==> config.mk <==
export PLATFORM = ihp-sg13g2
export DESIGN_NAME = sio_responder
export DESIGN_NICKNAME = d
export VERILOG_FILES = /design/src/rtl/sio_responder.sv
export SDC_FILE = /design/constraint.sdc
export NUM_CORES = 1
export LEC_CHECK = 0
export BUFFER_PORTS_ARGS = -buffer_cell sg13g2_buf_2
export CAP_MARGIN = 10
export CORE_MARGIN = 20
export CORE_UTILIZATION = 45
export DETAILED_ROUTE_END_ITERATION = 12
export PLACE_DENSITY = 0.69
export SLEW_MARGIN = 5
export SYNTH_ARGS = -nofsm -noshare
export SYNTH_HDL_FRONTEND = slang
export SYNTH_SLANG_ARGS = --single-unit
==> constraint.sdc <==
create_clock -name csi_MCLK_clk -period 1.05 [get_ports csi_MCLK_clk]
set_input_delay 0.21 -clock csi_MCLK_clk [delete_from_list [all_inputs] [get_ports csi_MCLK_clk]]
set_output_delay 0.21 -clock csi_MCLK_clk [all_outputs]
set_load 0.005 [all_outputs]
==> src/rtl/sio_responder.sv <==
// Device end of the EPL serial GPIO chain: WIDTH-bit shift-register expander oversampled in csi_MCLK_clk.
// Optional input-change interrupt is built when SIO_RESP_INT_EN is defined; otherwise EPL_INT is tied low.
module sio_responder #(
    parameter int               WIDTH       = 32,
    parameter int               SYNC_STAGES = 2,
    parameter logic [WIDTH-1:0] OUT_INIT    = '0
) (
    input  logic             csi_MCLK_clk,
    input  logic             rsi_MRST_reset_n,
    input  logic             EPL_SCLK,
    input  logic             EPL_SLE,
    input  logic             EPL_SDI,
    output logic             EPL_SDO,
    output logic             EPL_INT,
    input  logic [WIDTH-1:0] pin_in,
    output logic [WIDTH-1:0] pin_out,
    output logic             frame_done,
    output logic [7:0]       bit_count
);

    localparam logic [1:0] S_IDLE    = 2'd0;
    localparam logic [1:0] S_CAPTURE = 2'd1;
    localparam logic [1:0] S_SHIFT   = 2'd2;
    localparam logic [1:0] S_UPDATE  = 2'd3;

    logic [SYNC_STAGES-1:0] sclk_sync_q, sle_sync_q, sdi_sync_q;
    logic [WIDTH-1:0]       pin_sync_q [SYNC_STAGES];
    logic                   sclk_dly_q, sle_dly_q;

    logic                   sclk_s, sle_s, sdi_s;
    logic [WIDTH-1:0]       pin_s;
    logic                   sclk_fall, sle_rise, sle_fall;

    logic [1:0]             state_q, state_d;
    logic [WIDTH-1:0]       shreg_q, shreg_d;
    logic [7:0]             cnt_q, cnt_d;
    logic [WIDTH-1:0]       pin_out_q, pin_out_d;
    logic [7:0]             bit_count_q, bit_count_d;
    logic                   frame_done_q, frame_done_d;

    // NOTE: the SLE chain and its delay flop reset high so an SLE already high at reset release is not a rise.
    always_ff @(posedge csi_MCLK_clk) begin
        if (!rsi_MRST_reset_n) begin
            sclk_sync_q <= '0;
            sle_sync_q  <= '1;
            sdi_sync_q  <= '0;
            sclk_dly_q  <= 1'b0;
            sle_dly_q   <= 1'b1;
            for (int i = 0; i < SYNC_STAGES; i++) pin_sync_q[i] <= '0;
        end else begin
            sclk_sync_q   <= {sclk_sync_q[SYNC_STAGES-2:0], EPL_SCLK};
            sle_sync_q    <= {sle_sync_q[SYNC_STAGES-2:0], EPL_SLE};
            sdi_sync_q    <= {sdi_sync_q[SYNC_STAGES-2:0], EPL_SDI};
            sclk_dly_q    <= sclk_s;
            sle_dly_q     <= sle_s;
            pin_sync_q[0] <= pin_in;
            for (int i = 1; i < SYNC_STAGES; i++) pin_sync_q[i] <= pin_sync_q[i-1];
        end
    end

    assign sclk_s    = sclk_sync_q[SYNC_STAGES-1];
    assign sle_s     = sle_sync_q[SYNC_STAGES-1];
    assign sdi_s     = sdi_sync_q[SYNC_STAGES-1];
    assign pin_s     = pin_sync_q[SYNC_STAGES-1];
    assign sclk_fall = sclk_dly_q & ~sclk_s;
    assign sle_rise  = sle_s & ~sle_dly_q;
    assign sle_fall  = ~sle_s & sle_dly_q;

    // NOTE: every next-state signal takes its hold value first so no path through the case infers a latch.
    always_comb begin
        state_d      = state_q;
        shreg_d      = shreg_q;
        cnt_d        = cnt_q;
        pin_out_d    = pin_out_q;
        bit_count_d  = bit_count_q;
        frame_done_d = 1'b0;
        case (state_q)
            S_IDLE: begin
                if (sle_rise) state_d = S_CAPTURE;
            end
            S_CAPTURE: begin
                shreg_d = pin_s;
                cnt_d   = '0;
                state_d = S_SHIFT;
            end
            S_SHIFT: begin
                // End of frame outranks a simultaneous SCLK fall; that shift is dropped.
                if (sle_fall) begin
                    state_d = S_UPDATE;
                end else if (sclk_fall) begin
                    shreg_d = {shreg_q[WIDTH-2:0], sdi_s};
                    if (cnt_q != 8'hFF) cnt_d = cnt_q + 8'd1;
                end
            end
            S_UPDATE: begin
                bit_count_d  = cnt_q;
                frame_done_d = 1'b1;
                if ({24'd0, cnt_q} >= 32'(WIDTH)) pin_out_d = shreg_q;
                state_d = S_IDLE;
            end
            default: state_d = S_IDLE;
        endcase
    end

    always_ff @(posedge csi_MCLK_clk) begin
        if (!rsi_MRST_reset_n) begin
            state_q      <= S_IDLE;
            shreg_q      <= '0;
            cnt_q        <= '0;
            pin_out_q    <= OUT_INIT;
            bit_count_q  <= '0;
            frame_done_q <= 1'b0;
        end else begin
            state_q      <= state_d;
            shreg_q      <= shreg_d;
            cnt_q        <= cnt_d;
            pin_out_q    <= pin_out_d;
            bit_count_q  <= bit_count_d;
            frame_done_q <= frame_done_d;
        end
    end

    assign EPL_SDO    = shreg_q[WIDTH-1];
    assign pin_out    = pin_out_q;
    assign bit_count  = bit_count_q;
    assign frame_done = frame_done_q;

`ifdef SIO_RESP_INT_EN
    logic [WIDTH-1:0] snap_q;
    logic             int_q;

    // CAPTURE both clears the flag and reloads the snapshot, so a change landing in that cycle is absorbed.
    always_ff @(posedge csi_MCLK_clk) begin
        if (!rsi_MRST_reset_n) begin
            snap_q <= '0;
            int_q  <= 1'b0;
        end else if (state_q == S_CAPTURE) begin
            snap_q <= pin_s;
            int_q  <= 1'b0;
        end else if (pin_s != snap_q) begin
            int_q  <= 1'b1;
        end
    end

    assign EPL_INT = int_q;
`else
    assign EPL_INT = 1'b0;
`endif

endmodule

==> results.md <==
- Outcome: finished, violations left
- Failing checks: fanout limit, setup timing
- GRT Resource Usage Total: 6.40%
- Critical path arrival: 1310 ps
- CTS tree: done
- Max_cap viols: 0
- Max-fanout violation count: 1
- CP max-delay cell: dfrbpq_1
- CTS Buffer Depth: 3
- # DRC: 0
- Final #Nets: 982
- Max FO, Critical Path: 8
- Busiest layer in global routing: Metal2
- Ys Warns: 1
- Crit path launch type: register
- DP Area: 14100 µm²
- Initial Utilization: 46.3%
- Clk sinks: 155
- Worst-path cell chain: nand2b_2 > nor3_2 > nand2b_2 > buf_2 > buf_4 > nor2_1 > nor3_2
- Tap cells: 0
- Metal3 Usage GRT: 8.98%
- Syn_area_per_cell: 20.7 µm²
- DIE WIDTH: 203 µm
- #FFs+latches synth: 155
- Yosys cell types: 27
- I/O pin cnt: 80
- Final wirelength: 19500 µm
- Worst slew pin tran: 191 ps
- P per Cell Area: 906 nW/µm²
- DR WL/cell: 20.5 µm
- FMAX: 926 MHz
- Synthesized area: 11900 µm²
- Setup Skew: 4.45 ps
- Area Growth Syn to Fin: 40.2%
- Vias: 4556
- Num CTS Buffers: 49
- Final WS setup: -30.3 ps
- Synth area leaders: dfrbpq_1 (64%), and2_1 (5.5%), mux2_1 (4.9%)
- TNS Setup: -89.1 ps
- Worst vdd ir: 9.04 mV
- DIE AREA: 41100 µm²
- # setup viols final: 10
- Hold Slack: 34.7 ps
- Port Buf Inserts: 78
- Sequential-to-total area share from yosys stat: 63.7%
- GPL Wtd Cong: 0.526
- Design Power: 15.1 mW
- Clk slew on worst S/H paths: 30 ps
- Site row count: 42
- Critical path class: reg2reg
- Fin area: 16700 µm²
- Mapped Cells: 577
- Crit path time final: 1080 ps
- Root Buffer: buf_8
- Metal2 global-route usage: 17.6%
- GRT Residual Overflow: 0
- Drt via density: 4.81
- Die Span Y: 203 µm
- HPWL after detailed placement: 14200 µm
- Antenna cell count: 0
- DP Worst Slack: -114 ps
- Share of the synthesized area in the top cell type: 63.7%
- Crit-path max cell delay: 180 ps
- Core Area: 25800 µm²
- Worst-Skew Late Latency: 370 ps
- RSZ-0062 raised after global routing: true
- Ratio of cells with drive above 1 in the final layout: 25.4%
- CP Capture Type: register
- Hold Fails Final Rpt: 0
- Metal4 GRT Util: 0%
- Critical path required time: 1280 ps
- Leak: 697 nW
- Hold Crit Class: in2reg
- Largest net degree at the start of global routing: 17
- Synth area leader: dfrbpq_1
- Antenna violations before repair: 0
- Vias in the first global route: 4884
- H-tree Lvls: 5
- Drt pass-1 iters: 4
- Final ANT Viol Nets: 0
- First-pass GRT wire length: 30700 µm
- DRT iter0 DRCs: 147
- Normalized max-slew margin: 92.4%
- Final period util: 103%
- Final Max Tran Viols: 0
## Yosys cell counts
cell and count:
a21o_1 2, a21o_2 1, a21oi_1 44, a21oi_2 1
a22oi_1 1, and2_1 72, and3_1 1, and4_1 2
buf_1 27, buf_2 6, buf_4 4, buf_8 9
dfrbpq_1 155, inv_1 3, mux2_1 32, nand2_1 46
nand2b_1 9, nand3_1 9, nand3b_1 1, nand4_1 2
nor2_1 38, nor2b_1 34, nor3_1 6, nor3_2 32
o21ai_1 38, tiehi 1, tielo 1
## cell families after synthesis
group,share of synthesized area [%]
AND/OR/NAND/NOR,20.0
flip-flops,63.7
other,0.122
multiplexers,4.87
AO/OA/AOI/OAI,6.79
buffers and inverters,4.50
## final cells by class
cell class                      instances  area (µm²)
Tie cell                              156        1130
Multi-Input combinational cell        371        3910
Sequential cell                       155        7590
Clock inverter                          5        27.2
Inverter                                3        16.3
Clock buffer                           49        1500
Timing Repair Buffer                  209        2530
Fill cell                            1235        9050
## placed cells by master (no fill, tap or decap), types with 2 or more instances in the layout
cell type	n
buf_16	24
nand3_1	9
a21o_1	2
buf_2	96
and4_1	2
inv_1	8
a21oi_1	44
nor2_2	4
buf_8	41
nand2_1	45
nor3_2	34
nor2_1	34
nor2b_1	10
nor3_1	4
tiehi	155
nand2b_2	2
nor2b_2	24
mux2_1	32
buf_1	50
buf_4	13
nand2b_1	7
dfrbpq_1	155
o21ai_1	38
and2_1	72
dlygate4sd3_1	34
nand4_1	2
## final timing paths
path                                start  slack, ps                      endpoint  cells after the start
max               state_q[0]$_SDFFE_PN0P_        -30      shreg_q[11]$_SDFFE_PN0P_                      7
min                              EPL_SCLK         30     sclk_sync_q[0]$_SDFF_PN0_                      2
max reg2reg       state_q[0]$_SDFFE_PN0P_        -30      shreg_q[11]$_SDFFE_PN0P_                      7
min reg2reg  pin_sync_q[0][12]$_SDFF_PN0_        260  pin_sync_q[0][44]$_SDFF_PN0_                      1
## registers in the layout, indices dropped and copies added, names as in the netlist
register / flops
pin_out: 32
cnt_q: 8
bit_count: 8
state_q: 2
sle_dly_q: 1
sclk_dly_q: 1
shreg_q: 32
sle_sync_q: 2
pin_sync_q: 64
sclk_sync_q: 2
sdi_sync_q: 2
frame_done: 1
## report_power, final
group,switching [mW],internal (mW)
Sequential,0.0351,8.15
Combinational,0.226,0.273
Clock,1.93,4.53
Total,2.19,13.0
## per-stage QoR
step                instances  utilization [%]
floorplan                 731                -
global placement          853             54.8
detailed placement        853             54.8
CTS                       946             63.9
global route              948             64.9
finish                    948             64.9
## timing repair
item / 4_1_cts / 5_1_grt
endpoints found under the setup margin: 32 / 64
pin swaps: 2 / 11
hold buffers: 34 / 0
setup buffers: 5 / 3
hold endpoints to repair: 34 / 0
gates resized for setup: 40 / 34
## critical path, delay by kind of cell (launching register included)
kind / cells / cell delay, ps
buf+inv: 2 / 230
flops: 1 / 180
simple gates: 5 / 530
## per-layer routing
metal | share of wire [%] | routed length [µm]
Metal3 | 37 | 7290
Metal4 | 1.7 | 340
Metal2 | 61 | 11900
Metal5 | 0 | 0
(Power assumes the default switching activity.)
